<file path="src/rtl/seg_disp_pkg.sv">
// Shared constants, types and helpers for the multiplexed 7-segment scanner.
// Latency: none (declarations only).
// Backpressure: not applicable.
package seg_disp_pkg;

  // Blank pattern. Segments are active-low, so every bit set means "off".
  // Users slice this down to their own pattern width.
  localparam logic [63:0] SEG_BLANK = '1;

  // Scan phase within one digit slot.
  typedef enum logic [0:0] {
    ST_BLANK = 1'b0,
    ST_ON    = 1'b1
  } scan_state_t;

  // LSB position of digit 'digit' inside a flat vector of seg_w-bit patterns.
  function automatic int seg_lsb(input int digit, input int seg_w);
    return digit * seg_w;
  endfunction

endpackage

</file>
<file path="src/rtl/seg_frame_buffer.sv">
// Double buffer for digit patterns: a one-entry pending stage fed by a valid/ready
// handshake, copied into the displayed (active) frame only at frame wraps.
// Latency: 1 cycle into pending; pending reaches active on the next frame wrap.
// Backpressure: upd_ready is low while pending holds a frame; it rises after the draining wrap.
//
// Ports:
//   clk, rst_n  clock and asynchronous active-low reset
//   seg_in      N_DIGITS*SEG_W new frame, captured on upd_valid && upd_ready
//   upd_valid   seg_in holds a new frame
//   upd_ready   pending stage is empty (registered)
//   wrap        one-cycle strobe on the last cycle of a frame
//   active      frame currently being displayed
module seg_frame_buffer
  import seg_disp_pkg::*;
#(
  parameter int N_DIGITS = 8,
  parameter int SEG_W    = 8
) (
  input  logic                      clk,
  input  logic                      rst_n,
  input  logic [N_DIGITS*SEG_W-1:0] seg_in,
  input  logic                      upd_valid,
  output logic                      upd_ready,
  input  logic                      wrap,
  output logic [N_DIGITS*SEG_W-1:0] active
);

  logic [N_DIGITS*SEG_W-1:0] pending;
  logic                      pending_full;
  logic                      pending_full_nxt;
  logic                      handshake;

  assign handshake = upd_valid && upd_ready;

  // A handshake can only happen with pending empty, so it never races a drain:
  // a capture on a wrap cycle simply waits for the following wrap.
  always_comb begin
    pending_full_nxt = pending_full;
    if (handshake) begin
      pending_full_nxt = 1'b1;
    end else if (wrap) begin
      pending_full_nxt = 1'b0;
    end
  end

  always_ff @(posedge clk or negedge rst_n) begin
    if (!rst_n) begin
      pending      <= '1;
      pending_full <= 1'b0;
      upd_ready    <= 1'b1;
      active       <= '1;
    end else begin
      if (handshake) begin
        pending <= seg_in;
      end
      if (wrap && pending_full) begin
        active <= pending;
      end
      pending_full <= pending_full_nxt;
      upd_ready    <= !pending_full_nxt;
    end
  end

endmodule

</file>
<file path="src/rtl/seven_segment_n_scanner.sv">
// N-digit multiplexed 7-segment scanner with per-digit enable, blink, PWM brightness,
// anti-ghost blanking and a frame-synchronous double buffer.
// Latency: outputs are registered, 1 cycle behind the scan counters; updates show within one frame + 1.
// Backpressure: upd_ready drops while a frame is pending and recovers after the next frame wrap.
//
// Ports:
//   clk, rst_n  clock and asynchronous active-low reset
//   seg_in      active-low patterns, digit d at [d*SEG_W +: SEG_W]
//   upd_valid / upd_ready  frame update handshake
//   digit_en    per-digit light enable
//   blink_mask  per-digit blank during blink phase 1
//   brightness  PWM duty (0 dark, all-ones always on)
//   seg_out     registered active-low cathodes
//   seg_sel     registered active-low anodes, one-hot or none
//   frame_tick  one-cycle pulse aligned with the first output cycle of digit 0
module seven_segment_n_scanner
  import seg_disp_pkg::*;
#(
  parameter int N_DIGITS   = 8,
  parameter int SEG_W      = 8,
  parameter int DWELL_CYC  = 16384,
  parameter int BLANK_CYC  = 64,
  parameter int BRIGHT_W   = 4,
  parameter int BLINK_LOG2 = 24
) (
  input  logic                      clk,
  input  logic                      rst_n,
  input  logic [N_DIGITS*SEG_W-1:0] seg_in,
  input  logic                      upd_valid,
  output logic                      upd_ready,
  input  logic [N_DIGITS-1:0]       digit_en,
  input  logic [N_DIGITS-1:0]       blink_mask,
  input  logic [BRIGHT_W-1:0]       brightness,
  output logic [SEG_W-1:0]          seg_out,
  output logic [N_DIGITS-1:0]       seg_sel,
  output logic                      frame_tick
);

  localparam int SLOT_W = (DWELL_CYC > 1) ? $clog2(DWELL_CYC) : 1;
  localparam int DIG_W  = $clog2(N_DIGITS);

  localparam logic [SLOT_W-1:0] SLOT_LAST = SLOT_W'(DWELL_CYC - 1);
  localparam logic [SLOT_W-1:0] BLANK_LIM = SLOT_W'(BLANK_CYC);
  localparam logic [DIG_W-1:0]  DIG_LAST  = DIG_W'(N_DIGITS - 1);

  logic [SLOT_W-1:0]     slot_cnt;
  logic [SLOT_W-1:0]     slot_nxt;
  logic [DIG_W-1:0]      digit_idx;
  logic [BRIGHT_W-1:0]   pwm_cnt;
  logic [BLINK_LOG2-1:0] blink_cnt;
  scan_state_t           state;
  scan_state_t           state_nxt;

  logic                      slot_wrap;
  logic                      frame_wrap;
  logic                      tick_pre;
  logic                      pwm_on;
  logic                      blink_off;
  logic                      lit;
  logic [N_DIGITS*SEG_W-1:0] active;
  logic [SEG_W-1:0]          active_dig;

  seg_frame_buffer #(
    .N_DIGITS (N_DIGITS),
    .SEG_W    (SEG_W)
  ) u_frame_buffer (
    .clk       (clk),
    .rst_n     (rst_n),
    .seg_in    (seg_in),
    .upd_valid (upd_valid),
    .upd_ready (upd_ready),
    .wrap      (frame_wrap),
    .active    (active)
  );

  assign slot_wrap  = (slot_cnt == SLOT_LAST);
  assign frame_wrap = slot_wrap && (digit_idx == DIG_LAST);
  assign slot_nxt   = slot_wrap ? '0 : slot_cnt + SLOT_W'(1);

  // State is derived from the next slot count so it always matches slot_cnt
  // in the same cycle: ST_BLANK for the first BLANK_CYC cycles of every slot.
  assign state_nxt = (slot_nxt >= BLANK_LIM) ? ST_ON : ST_BLANK;

  assign pwm_on     = (&brightness) || (pwm_cnt < brightness);
  assign blink_off  = blink_mask[digit_idx] && blink_cnt[BLINK_LOG2-1];
  assign lit        = (state == ST_ON) && digit_en[digit_idx] && pwm_on && !blink_off;
  assign active_dig = active[seg_lsb(32'(digit_idx), SEG_W) +: SEG_W];

  always_ff @(posedge clk or negedge rst_n) begin
    if (!rst_n) begin
      slot_cnt  <= '0;
      digit_idx <= '0;
      pwm_cnt   <= '0;
      blink_cnt <= '0;
      state     <= ST_BLANK;
    end else begin
      slot_cnt  <= slot_nxt;
      pwm_cnt   <= pwm_cnt + BRIGHT_W'(1);
      blink_cnt <= blink_cnt + BLINK_LOG2'(1);
      state     <= state_nxt;
      if (slot_wrap) begin
        digit_idx <= frame_wrap ? '0 : digit_idx + DIG_W'(1);
      end
    end
  end

  // Output stage. frame_tick takes two flops so it lines up with the output
  // registers (which show the counters one cycle late), not with the counters.
  always_ff @(posedge clk or negedge rst_n) begin
    if (!rst_n) begin
      seg_out    <= SEG_BLANK[SEG_W-1:0];
      seg_sel    <= '1;
      tick_pre   <= 1'b0;
      frame_tick <= 1'b0;
    end else begin
      tick_pre   <= frame_wrap;
      frame_tick <= tick_pre;
      if (lit) begin
        seg_out <= active_dig;
        seg_sel <= ~(N_DIGITS'(1) << digit_idx);
      end else begin
        seg_out <= SEG_BLANK[SEG_W-1:0];
        seg_sel <= '1;
      end
    end
  end

endmodule
</file>
<file path="config.mk">
export PLATFORM = ihp-sg13g2
export DESIGN_NAME = seven_segment_n_scanner
export DESIGN_NICKNAME = d
export VERILOG_FILES = /design/src/rtl/seg_disp_pkg.sv /design/src/rtl/seg_frame_buffer.sv /design/src/rtl/seven_segment_n_scanner.sv
export SDC_FILE = /design/constraint.sdc
export NUM_CORES = 1
export LEC_CHECK = 0
export BUFFER_PORTS_ARGS = -buffer_cell sg13g2_buf_2
export CAP_MARGIN = 10
export CORE_MARGIN = 18
export CORE_UTILIZATION = 39
export DETAILED_ROUTE_END_ITERATION = 8
export GPL_TIMING_DRIVEN = 0
export PLACE_DENSITY = 0.69
export SYNTH_ARGS = -nofsm -noshare
export SYNTH_HDL_FRONTEND = slang
export SYNTH_SLANG_ARGS = --single-unit
export TNS_END_PERCENT = 20
</file>
<file path="constraint.sdc">
create_clock -name clk -period 3.4 [get_ports clk]
set_clock_uncertainty 0.05 [all_clocks]
set_input_delay 0.17 -clock clk [delete_from_list [all_inputs] [get_ports clk]]
set_output_delay 0.17 -clock clk [all_outputs]
set_load 0.1 [all_outputs]
</file>
## After elaboration in Yosys (flattened, before gate mapping)

Cells that the tools add are included.

- Logic and storage cells: 47
- Output and inout bits: 18
- Flip-flop bits (word level): 194
- Input bits: 87

- Reductions and logical operators: 11
- Bitwise logic cells: 1
- Add/sub/neg operators: 4
- Magnitude comparators: 3
- Equality and inequality tests: 2
- Mux-type cells: 11
- Shift operators: 2

Operators by type and width:

| cell | number |
|---|---|
| $shiftx 64x7->8 | 1 |
| $add 24x1->24 const B | 1 |
| $mux 8 | 2 |
| $add 14x1->14 const B | 1 |
| $eq 14x14->1 const B | 1 |
| $ge 14x7->1 const B | 1 |
| $mux 14 | 1 |
| $not 8->8 | 1 |
| $shl 1x3->8 const A | 1 |
| $logic_and 1x1->1 | 7 |
| $bmux 1 s3 | 2 |
| $mux 1 | 5 |
| $add 4x1->4 const B | 1 |
| $lt 3x4->1 const B | 1 |
| $lt 4x4->1 | 1 |
| $reduce_and 4->1 | 1 |
| $add 3x1->3 const B | 1 |
| $eq 3x3->1 const B | 1 |
| $mux 3 | 1 |
| $logic_not 1->1 | 2 |
| $logic_or 1x1->1 | 1 |

## Longest topological paths before layout

Gate-level depths: netlist of run 1.

- Depth after elaboration: 6
- Gate-level depth with buffers: 8
- Mapped depth without buffers: 5

## By module

Synthesis of run 1 repeated with hierarchy kept, for this count alone.

- Cells, all modules: 677
- Area total of the unflattened synthesis: 15574.8 µm²

Modules (own cells, without submodules):

| module | area each (µm²) | cells each | sequential area each (µm²) | instances |
|---|---|---|---|---|
| seg_frame_buffer | 9676.2 | 406 | 6368.5 | 1 |
| seven_segment_n_scanner | 5898.6 | 271 | 3135.3 | 1 |

## Least setup slack after synthesis of run 1

No wires, ideal clock.

- Path type: reg2reg
- Start: reg slot_cnt[0]
- End: reg u_frame_buffer.active[0]
- Library setup time: 122 ps
- Stages on the path, launching flop included: 9
- Path slack: 2002 ps
- Required time: 3228 ps
- Arrival: 1226 ps
- Path buffers: 3
- Clock period less this slack: 1398 ps
- Cells stage by stage: dfrbpq_1 > and4_2 > and2_1 > buf_8 > nand4_1 > nor3_2 > buf_8 > buf_16 > mux2_1

- Word-level cells in the longest chain between the ends: 3

Ends and longest elaborated chain:

| element | RTL line | source |
|---|---|---|
| start, declared | seven_segment_n_scanner.sv:46 | `logic [SLOT_W-1:0] slot_cnt;` |
| start signal, assigned | seven_segment_n_scanner.sv:97 | `slot_cnt <= slot_nxt;` |
| $eq 14x14->1 | seven_segment_n_scanner.sv:76 | `assign slot_wrap = (slot_cnt == SLOT_LAST);` |
| $logic_and 1x1->1 | seven_segment_n_scanner.sv:77 | `assign frame_wrap = slot_wrap && (digit_idx == DIG_LAST);` |
| $logic_and 1x1->1 | seg_frame_buffer.sv:56 | `if (wrap && pending_full) begin` |
| end signal, assigned | seg_frame_buffer.sv:57 | `active <= pending;` |
| end, declared | seg_frame_buffer.sv:25 | `output logic [N_DIGITS*SEG_W-1:0] active` |

No other way between the ends.
A chain may end at the register's enable or synchronous reset.

## Final worst setup path of run 1

- Start: reg slot_cnt[0]
- End: reg u_frame_buffer.active[49]

The elaborated chain is that of the path after synthesis.

==> impl_metrics.py, run 1 <==
metrics = {
    "run_status": {
        "violations": "fanout limit",
        "status": "finished with violations",
    },
    "routing": {
        "ant_nets": 0,
        "wl_metal4_um": 261,
        "wl_um": 28900,
        "vias_per_cell": 5.96,
        "wl_metal2_um": 15700,
        "wl_per_cell_um": 31.0,
        "drt_iter0_drc": 229,
        "dr_total_vias": 5552,
        "metal3_length_um": 13000,
        "drtPass1Iterations": 4,
        "drc": 0,
    },
    "synthesis": {
        "synthDistinctLibCells": 30,
        "yosysSeqAreaShare": 0.630,
        "synth.cell_area_um2": 15100,
        "synthesis.nets": 729,
        "yosysWarnings": 1,
        "netlist_instances": 642,
        "ys_ff_latch": 194,
        "avgSynthCellArea_um2": 23.5,
    },
    "global_route": {
        "grt_pass1_wl_um": 44300,
        "antenna_found_initial": 0,
        "grt_usage": 0.0718,
        "gr-total-overflow": 0,
        "grt_pass1_vias": 6212,
        "grt_max_degree": 17,
    },
    "clock_tree": {
        "cts_made_buffers": 49,
        "h-tree-depth": 5,
        "clock_path_buffers": 3,
        "post-cts-setup-buffers": 0,
        "cts_sinks": 194,
        "clkTransAtPathRegs_ns": 0.03,
        "clk_latency_ns": 0.37,
        "clock-root-buffer": "buf_8",
        "cts_tree": "done",
    },
    "critical_path": {
        "end_kind": "register",
        "cp.arrival_ns": 2.61,
        "crit_path_top_delay_cell": "buf_1",
        "cp_max_fo": 8,
        "cp_data_required_time_ns": 3.60,
        "cp_slowest_stage_delay_ns": 0.49,
        "critPathLaunchType": "register",
        "critical_path_class": "register to register",
        "path_cells": "and4_2, and2_1, buf_8, nand4_1, nor3_2, buf_8, buf_1, buf_16, buf_1, mux2_1",
    },
    "layout": {
        "layout.nets": 1019,
        "n_antenna_cell": 0,
        "fillers": 2012,
        "area_growth_pct": 27.1,
        "fin_util": 0.507,
        "instances_no_fill": 932,
        "drive_above_1_share": 0.183,
    },
    "place": {
        "numPortBuffers": 104,
        "dp.cells": 809,
        "dp_hpwl_um": 22000,
        "gp_congestion": 0.498,
    },
    "timing": {
        "relSlewSlack": 0.745,
        "finalSetupViolations": 0,
        "drv_fanout": 1,
        "worst_pin_slew_ns": 0.638,
        "holdWs_ns": 0.142,
        "timing.setup.tns_ns": 0,
        "hold_viol_final": 0,
        "rsz0062_at_grt": "false",
        "min_period_ns": 2.41,
        "fmax_mhz": 415,
        "fin_crit_sh": 0.708,
        "drv_slew": 0,
    },
    "floorplanning": {
        "dieArea_um2": 54200,
        "num_rows": 51,
        "fp.dieH_um": 233,
        "die_width_um": 233,
        "core_region_area_um2": 37800,
        "tap_cells": 0,
        "start_util": 0.399,
        "ios": 105,
    },
    "run": {
        "drv_cap": 0,
    },
    "worst_hold_path": {
        "hold_path_class": "register to register",
    },
    "power_and_ir_drop": {
        "peakVddDrop_v": 0.00309,
        "power_density_nw_per_um2": 276,
        "p_leak_nw": 1320,
    },
}
## cell usage after synthesis
cell	number	area, um^2
inv_1	31	169
and3_1	1	12.7
and4_1	5	72.6
nand3_1	18	163
mux2_1	74	1340
nor4_1	1	10.9
buf_4	1	14.5
a21oi_1	3	27.2
nor3_1	20	181
nand2_1	82	595
buf_16	6	272
or3_1	1	12.7
nand2b_1	8	72.6
and4_2	1	16.3
dfrbpq_1	194	9500
a221oi_1	1	14.5
o21ai_1	68	617
nor2_2	1	10.9
mux4_1	20	762
xnor2_1	30	435
nor4_2	2	43.5
buf_2	4	36.3
buf_8	2	47.2
nor2_1	6	43.5
nor3_2	1	16.3
and2_1	7	63.5
nand4_1	15	163
buf_1	25	181
nor2b_1	2	18.1
xor2_1	12	174
## layout by cell type, fill, tap and decap left out, drive strengths merged, types with 3 or more instances in the layout
cell type    count
dfrbpq         194
and2             7
a21oi            3
buf            254
o21ai           68
nand2           82
dlygate4sd3     72
nand2b           8
and4             6
inv             33
nor2             7
nand3           18
nor4             3
mux2            74
nand4           15
nor3            21
xor2            12
xnor2           30
mux4            20
## logic make-up after synthesis
family	synth area share
mux	0.139
compound gates	0.0436
xor+xnor	0.0404
flops	0.630
buf+inv	0.0477
simple gates	0.0992
## sequential cells by signal (all words and copies together) (netlist names)
signal	count
u_frame_buffer.active	64
blink_cnt	24
digit_idx	3
pwm_cnt	4
u_frame_buffer.pending_full	1
tick_pre	1
frame_tick	1
state	1
u_frame_buffer.upd_ready	1
seg_out	8
u_frame_buffer.pending	64
seg_sel	8
slot_cnt	14
## repair_timing
| item | in CTS | in global routing |
|---|---|---|
| hold endpoints to repair | 72 | 0 |
| resized for setup | 0 | 0 |
| hold buffers | 72 | 0 |
## area by class of cell
type                            instances  area [um^2]  share of cell area
Clock inverter                          2         10.9            0.000567
Sequential cell                       194         9500               0.495
Inverter                               31          169             0.00880
Timing Repair Buffer                  239         2580               0.134
Clock buffer                           49         1500              0.0784
Multi-Input combinational cell        379         4870               0.254
Buffer                                 38          552              0.0287
## through the flow
| step | instance area, um^2 | worst slack [ns] | total power, W |
|---|---|---|---|
| global route | 19200 | 0.848 | 0.00542 |
| detailed placement | 16500 | 0.995 | 0.00318 |
| floorplan | 15100 | 2.00 | 0.00311 |
| global placement | 16000 | 0.579 | 0.00319 |
| CTS | 19200 | 0.972 | 0.00531 |
| finish | 19200 | 0.991 | 0.00530 |
## critical path: cells and delay by family (launching register included)
family / cells / cell delay [ns]
DFF: 1 / 0.22
muxes: 1 / 0.22
and+or+nand+nor: 4 / 0.64
buffers and inverters: 5 / 1.14
## metal layers
layer   up-vias  global-route usage  share of wire
Metal5        -                   0              0
Metal2     2524               0.178           0.54
Metal4        0                   0         0.0090
Metal1     2983                   -              -
Metal3       45               0.116           0.45
## path summary, 6_finish.rpt
check,from,end,slack [ns],depth (start not counted)
min,tick_pre,frame_tick,0.14,0
max reg2reg,slot_cnt[0],u_frame_buffer.active[49],0.99,10
max in group asynchronous,rst_n,u_frame_buffer.pending[18],2.37,5
min reg2reg,tick_pre,frame_tick,0.14,0
max,slot_cnt[0],u_frame_buffer.active[49],0.99,10
min in group asynchronous,rst_n,pwm_cnt[0],0.30,3
## power breakdown
part	switching (W)	internal, W
sequential	0	0.00307
combinational	0.0000553	0.0000780
clock	0.000689	0.00140
No activity file was read; power rests on OpenSTA's default activity.
==> inputs of run 2 (changes only) <==
--- a/config.mk
+++ b/config.mk
@@ -5,6 +5,7 @@
 export SDC_FILE = /design/constraint.sdc
 export NUM_CORES = 1
 export LEC_CHECK = 0
+export ABC_AREA = 1
 export BUFFER_PORTS_ARGS = -buffer_cell sg13g2_buf_2
 export CAP_MARGIN = 10
 export CORE_MARGIN = 18
==> constraint.sdc (replaced) <==
create_clock -name clk -period 2.3 [get_ports clk]
set_clock_uncertainty 0.05 [all_clocks]
set_input_delay 0.115 -clock clk [delete_from_list [all_inputs] [get_ports clk]]
set_output_delay 0.115 -clock clk [all_outputs]
set_load 0.1 [all_outputs]
==> run 2 against run 1 <==
The run still ends with fanout limit unresolved; clock power up 48%; routed wire length up 9.4%; first-iteration DRC count rose by 28%; critical endpoint is now u_frame_buffer.active[4]; largest power group unchanged.
==> impl_metrics.py, run 2 <==
metrics = {
    "clock_tree": {
        "cts_sinks": 194,
        "cts_tree": "done",
        "cts_made_buffers": 49,
        "clock_path_buffers": 3,
        "clock-root-buffer": "buf_8",
        "clkTransAtPathRegs_ns": 0.03,
        "h-tree-depth": 5,
        "clk_latency_ns": 0.38,
    },
    "timing": {
        "worst_pin_slew_ns": 0.403,
        "drv_slew": 0,
        "drv_fanout": 1,
        "min_period_ns": 2.11,
        "fin_ws_ns": 0.191,
        "fin_crit_sh": 0.917,
        "finalSetupViolations": 0,
        "hold_viol_final": 0,
        "relSlewSlack": 0.839,
        "rsz0062_at_grt": "false",
        "fmax_mhz": 474,
    },
    "worst_hold_path": {
        "hold_path_class": "input port to register",
        "min_path_cells": 5,
        "min_to": "seg_sel[6]",
        "min-delay-start": "brightness[3]",
    },
    "critical_path": {
        "cp_slowest_stage_delay_ns": 0.21,
        "cp.arrival_ns": 2.31,
        "cp_max_fo": 8,
        "worstReg2RegEnd": "u_frame_buffer.active[4]",
        "end_kind": "register",
        "reg2reg_from": "slot_cnt[0]",
        "crit_path_frequent_cell": "nor3_2",
        "r2r_cells": 14,
        "path_cells": "nand2_2, nor3_2, nand4_1, nor3_2, nand4_1, nor3_2, buf_8, nand3_1, buf_8, buf_4, buf_16, buf_1, nand2_2, nand2_1",
        "crit_family": "simple AND/OR/NAND/NOR gates",
        "rrSetupSlack_ns": 0.19,
        "crit_path_top_delay_cell": "dfrbpq_1",
        "crit_buf_inv": 5,
        "cp_data_required_time_ns": 2.50,
        "critPathLaunchType": "register",
        "critical_path_class": "register to register",
    },
    "floorplanning": {
        "fp.dieH_um": 236,
        "start_util": 0.397,
        "tap_cells": 0,
        "dieArea_um2": 55700,
        "core_region_area_um2": 39200,
        "die_width_um": 236,
        "ios": 105,
        "num_rows": 52,
    },
    "synthesis": {
        "netlist_instances": 856,
        "ys_ff_latch": 194,
        "synth_area_leader_cell": "dfrbpq_1",
        "synth_area_leaders": "dfrbpq_1 (61%), nand2_1 (7.1%), o21ai_1 (5.6%), nand4_1 (4.8%), nand2_2 (4.3%)",
        "synth_top_area_frac": 0.610,
        "synth_ff_type": "dfrbpq_1",
        "synth_common_cells": "dfrbpq_1 (194), nand2_1 (152), o21ai_1 (96)",
        "avgSynthCellArea_um2": 18.2,
        "yosysSeqAreaShare": 0.610,
        "synthesis.nets": 943,
        "yosysWarnings": 1,
        "synthDistinctLibCells": 26,
        "synth.cell_area_um2": 15600,
        "yosysMostFrequentCell": "dfrbpq_1",
    },
    "global_route": {
        "grt_usage": 0.0760,
        "antenna_found_initial": 0,
        "grt_pass1_wl_um": 49000,
        "grt_pass1_vias": 7280,
        "gr-total-overflow": 0,
        "grt_max_degree": 17,
    },
    "routing": {
        "wl_um": 31600,
        "wl_per_cell_um": 27.2,
        "drc": 0,
        "drtPass1Iterations": 4,
        "vias_per_cell": 5.84,
        "ant_nets": 0,
        "drt_iter0_drc": 294,
        "dr_total_vias": 6787,
    },
    "layout": {
        "area_growth_pct": 26.6,
        "drive_above_1_share": 0.207,
        "layout_commonest_cell": "dfrbpq_1",
        "fillers": 2168,
        "final_cell_mix": "dfrbpq_1 (194), nand2_1 (152), buf_1 (120)",
        "reg_top3": "u_frame_buffer.active (64), u_frame_buffer.pending (64), blink_cnt (24)",
        "n_antenna_cell": 0,
        "seq_area_um2": 9500,
        "finalInstanceArea_um2": 19700,
        "layout.nets": 1249,
        "multi_input_area_um2": 5090,
    },
    "power_and_ir_drop": {
        "power_w": 0.00781,
        "p_leak_nw": 1360,
        "peakVddDrop_v": 0.00664,
        "power_density_nw_per_um2": 396,
    },
    "run": {
        "drv_cap": 0,
    },
    "place": {
        "numPortBuffers": 104,
        "dp_slack_ns": -0.339,
        "gp_congestion": 0.505,
        "place_area_um2": 17100,
        "dp_hpwl_um": 24000,
    },
    "run_status": {
        "violations": "fanout limit",
        "status": "finished with violations",
    },
}
run 2: cell types whose count changed in the layout (fill, tap and decap cells not counted), sizes merged, moves of 8 or more:
cell,change
a21oi,+18
inv,+28
nor2,+51
nand2,+132
xnor2,-14
nand4,+54
nor2b,+9
mux4,-20
nor3,-9
o21ai,+28
mux2,-74
buf,+39
dlygate4sd3,-8
run 2: final cells by class:
cell class	instances	share of cell area
buffer	53	0.0341
sequential	194	0.481
timing repair buffer	255	0.133
clock buffer	49	0.0762
multi-input combinational	550	0.258
clock inverter	2	0.000552
inverter	59	0.0163
run 2: stage by stage:
stage / util / std cells / hold slack [ns] / TNS (ns)
global placement: 0.421 / 960 / 0.136 / -80.39
floorplan: - / 856 / 0.134 / 0
CTS: 0.502 / 1160 / 0.0184 / 0
finish: 0.503 / 1162 / 0.0467 / 0
detailed placement: 0.436 / 1042 / 0.138 / -13.30
global route: 0.503 / 1162 / 0.0481 / 0
run 2: layer usage:
metal	track usage	vias to the layer above	wire length [um]
Metal3	0.122	105	13900
Metal5	0	-	12
Metal1	-	3623	-
Metal2	0.186	3052	16900
Metal4	0.00258	7	819
run 2: power by group:
part | internal [W] | total (W) | switching, W
clock network | 0.00207 | 0.00309 | 0.00102
registers | 0.00454 | 0.00454 | 0
logic | 0.000105 | 0.000182 | 0.0000768
run 2: how the worst max path moves through the flow:
stage	slack (ns)	cells after the start	end	startpoint
2_1_floorplan	0.54	12	u_frame_buffer.active[13]	slot_cnt[0]
3_3_place_gp	-0.50	1	seg_sel[7]	rst_n
3_5_place_dp	-0.34	14	u_frame_buffer.active[26]	slot_cnt[0]
4_1_cts	0.05	14	u_frame_buffer.active[26]	slot_cnt[0]
5_1_grt	0.004	14	u_frame_buffer.active[3]	slot_cnt[0]
6_report	0.19	14	u_frame_buffer.active[4]	slot_cnt[0]
run 2: worst reg2reg max path: stages (launching register included):
cell and delay, ns:
dfrbpq_1 0.21, nand2_2 0.10, nor3_2 0.13, nand4_1 0.18, nor3_2 0.15, nand4_1 0.18
nor3_2 0.12, buf_8 0.12, nand3_1 0.11, buf_8 0.11, buf_4 0.14, buf_16 0.10
buf_1 0.18, nand2_2 0.06, nand2_1 0.05
run 2: logic make-up after synthesis:
logic type / synth area share
flip-flops: 0.610
AO/OA/AOI/OAI: 0.0756
AND/OR/NAND/NOR: 0.230
buffers and inverters: 0.0638
XOR/XNOR: 0.0214
run 2: timing repair:
item / CTS / global route
pin swaps: 3 / 1
setup endpoints to repair: 53 / 42
setup buffers: 3 / 0
hold endpoints to repair: 64 / 0
resized for setup: 1 / 5
hold buffers: 64 / 0
==> inputs of run 3 (changes only) <==
--- a/config.mk
+++ b/config.mk
@@ -6,13 +6,13 @@
 export NUM_CORES = 1
 export LEC_CHECK = 0
 export ABC_AREA = 1
-export BUFFER_PORTS_ARGS = -buffer_cell sg13g2_buf_2
 export CAP_MARGIN = 10
 export CORE_MARGIN = 18
 export CORE_UTILIZATION = 39
 export DETAILED_ROUTE_END_ITERATION = 8
+export DONT_BUFFER_PORTS = 1
 export GPL_TIMING_DRIVEN = 0
-export PLACE_DENSITY = 0.69
+export PLACE_DENSITY = 0.66
 export SYNTH_ARGS = -nofsm -noshare
 export SYNTH_HDL_FRONTEND = slang
 export SYNTH_SLANG_ARGS = --single-unit
==> run 3 against run 2 <==
The run ends with hold timing, fanout limit unresolved; sequential share of layout area grew 2.3 points; routed wire length fell by 2.0%; sequential cell count stayed put; critical path type unchanged; die area stayed put; maximum frequency up 1.0%; non-clock buffer count is 112 lower; setup slack improved by 0.021 ns; clock power about the same; hold slack got worse by 0.19 ns; design area shrank 4.6%; core utilization down 2.3 points.
==> impl_metrics.py, run 3 (synthesis gave the netlist of run 2 again) <==
metrics = {
    "layout": {
        "seq_area_um2": 9500,
        "fillers": 2190,
        "layout_commonest_cell": "dfrbpq_1",
        "layout.nets": 1137,
        "finalInstanceArea_um2": 18800,
        "multi_input_area_um2": 5090,
        "drive_above_1_share": 0.134,
        "final_cell_mix": "dfrbpq_1 (194), nand2_1 (152), buf_1 (100)",
        "reg_top3": "u_frame_buffer.active (64), u_frame_buffer.pending (64), blink_cnt (24)",
        "n_antenna_cell": 0,
        "area_growth_pct": 20.8,
        "fin_util": 0.480,
    },
    "run": {
        "drv_cap": 0,
    },
    "floorplanning": {
        "start_util": 0.397,
        "dieArea_um2": 55700,
        "tap_cells": 0,
        "die_width_um": 236,
        "core_region_area_um2": 39200,
        "num_rows": 52,
        "ios": 105,
        "fp.dieH_um": 236,
    },
    "place": {
        "dp_hpwl_um": 21700,
        "place_area_um2": 16000,
        "gp_congestion": 0.499,
        "numPortBuffers": 0,
    },
    "timing": {
        "finalSetupViolations": 0,
        "fmax_mhz": 479,
        "fin_crit_sh": 0.908,
        "worst_pin_slew_ns": 0.456,
        "hold_viol_final": 102,
        "drv_fanout": 1,
        "relSlewSlack": 0.818,
        "rsz0062_at_grt": "false",
        "drv_slew": 0,
        "holdWs_ns": -0.148,
        "min_period_ns": 2.09,
    },
    "clock_tree": {
        "cts_tree": "done",
        "clock_path_buffers": 3,
        "clock-root-buffer": "buf_8",
        "h-tree-depth": 5,
        "clkTransAtPathRegs_ns": 0.03,
        "clk_latency_ns": 0.37,
        "cts_made_buffers": 49,
        "cts_sinks": 194,
    },
    "critical_path": {
        "crit_start": "slot_cnt[0]",
        "crit_path_top_delay_cell": "dfrbpq_1",
        "rrSetupSlack_ns": 0.21,
        "critical_path_class": "register to register",
        "reg2reg_from": "slot_cnt[0]",
        "cp_slowest_stage_delay_ns": 0.21,
        "worstReg2RegEnd": "u_frame_buffer.active[18]",
        "cp_data_required_time_ns": 2.50,
        "path_cells": "nand2_2, nor3_2, nand4_1, nor3_2, nand4_1, nor3_2, buf_8, buf_8, buf_2, buf_2, buf_1, nand4_1, nand2_1",
        "end_kind": "register",
        "cp.arrival_ns": 2.29,
        "critPathLaunchType": "register",
        "cp_max_fo": 8,
        "r2r_cells": 13,
    },
    "routing": {
        "drtPass1Iterations": 4,
        "ant_nets": 0,
        "wl_per_cell_um": 29.5,
        "dr_total_vias": 6381,
        "drt_iter0_drc": 313,
        "vias_per_cell": 6.08,
        "wl_um": 31000,
        "drc": 0,
    },
    "run_status": {
        "status": "finished with violations",
        "violations": "hold timing, fanout limit",
    },
    "power_and_ir_drop": {
        "power_w": 0.00775,
        "power_density_nw_per_um2": 411,
        "peakVddDrop_v": 0.00832,
        "p_leak_nw": 1410,
    },
    "worst_hold_path": {
        "hold_path_class": "input port to async pin",
    },
    "global_route": {
        "grt_pass1_wl_um": 45800,
        "gr-total-overflow": 0,
        "grt_usage": 0.0718,
        "grt_pass1_vias": 6569,
        "antenna_found_initial": 0,
        "grt_max_degree": 115,
    },
}
run 3: cell types whose count changed in the layout (fill, tap and decap cells not counted), sizes merged:
cell / before / now
buf: 293 / 173
dlygate4sd3: 64 / 72
run 3: per-stage QoR:
stage / cells / hold slack (ns) / setup slack [ns] / TNS (ns)
floorplan: 856 / 0.134 / 0.543 / 0
global placement: 856 / 0.136 / 0.318 / 0
detailed placement: 907 / 0.136 / -0.387 / -19.28
CTS: 1028 / 0.00314 / 0.00729 / 0
global route: 1050 / 0.00369 / 0.00978 / 0
finish: 1050 / -0.148 / 0.212 / 0
run 3: metal layers:
layer   global-route usage  wire (um)
Metal2               0.173      15900
Metal3               0.119      14400
Metal4            0.000235        630
Metal5                   0          0
run 3: critical path, delay by kind of cell (launching register included):
| kind | cells | cell delay [ns] |
|---|---|---|
| flip-flops | 1 | 0.21 |
| buffers and inverters | 5 | 0.60 |
| AND/OR/NAND/NOR | 8 | 1.09 |
run 3: repair_timing:
action | in CTS | in global routing
endpoints found under the hold margin | 135 | 5
endpoints found under the setup margin | 62 | 50
setup buffers | 2 | 4
resized for setup | 2 | 9
pin swaps | 2 | 4
hold buffers | 68 | 4
run 3: power breakdown:
group / switching, W / internal (W)
Clock: 0.00102 / 0.00207
Sequential: 0 / 0.00454
Combinational: 0.0000409 / 0.0000707
run 3: worst max-delay path by stage:
| stage | depth (start not counted) | slack, ns | end |
|---|---|---|---|
| finish | 13 | 0.21 | u_frame_buffer.active[18] |
| global route | 13 | 0.01 | u_frame_buffer.active[18] |
| CTS | 14 | 0.007 | u_frame_buffer.active[46] |
| detailed placement | 14 | -0.39 | u_frame_buffer.active[21] |
| global placement | 12 | 0.32 | u_frame_buffer.active[28] |
| floorplan | 12 | 0.54 | u_frame_buffer.active[13] |
run 3: cell type report:
type / instances / share of cell area
Inverter: 59 / 0.0171
Sequential cell: 194 / 0.505
Multi-Input combinational cell: 550 / 0.270
Buffer: 53 / 0.0358
Clock buffer: 49 / 0.0799
Clock inverter: 2 / 0.000578
Timing Repair Buffer: 143 / 0.0915
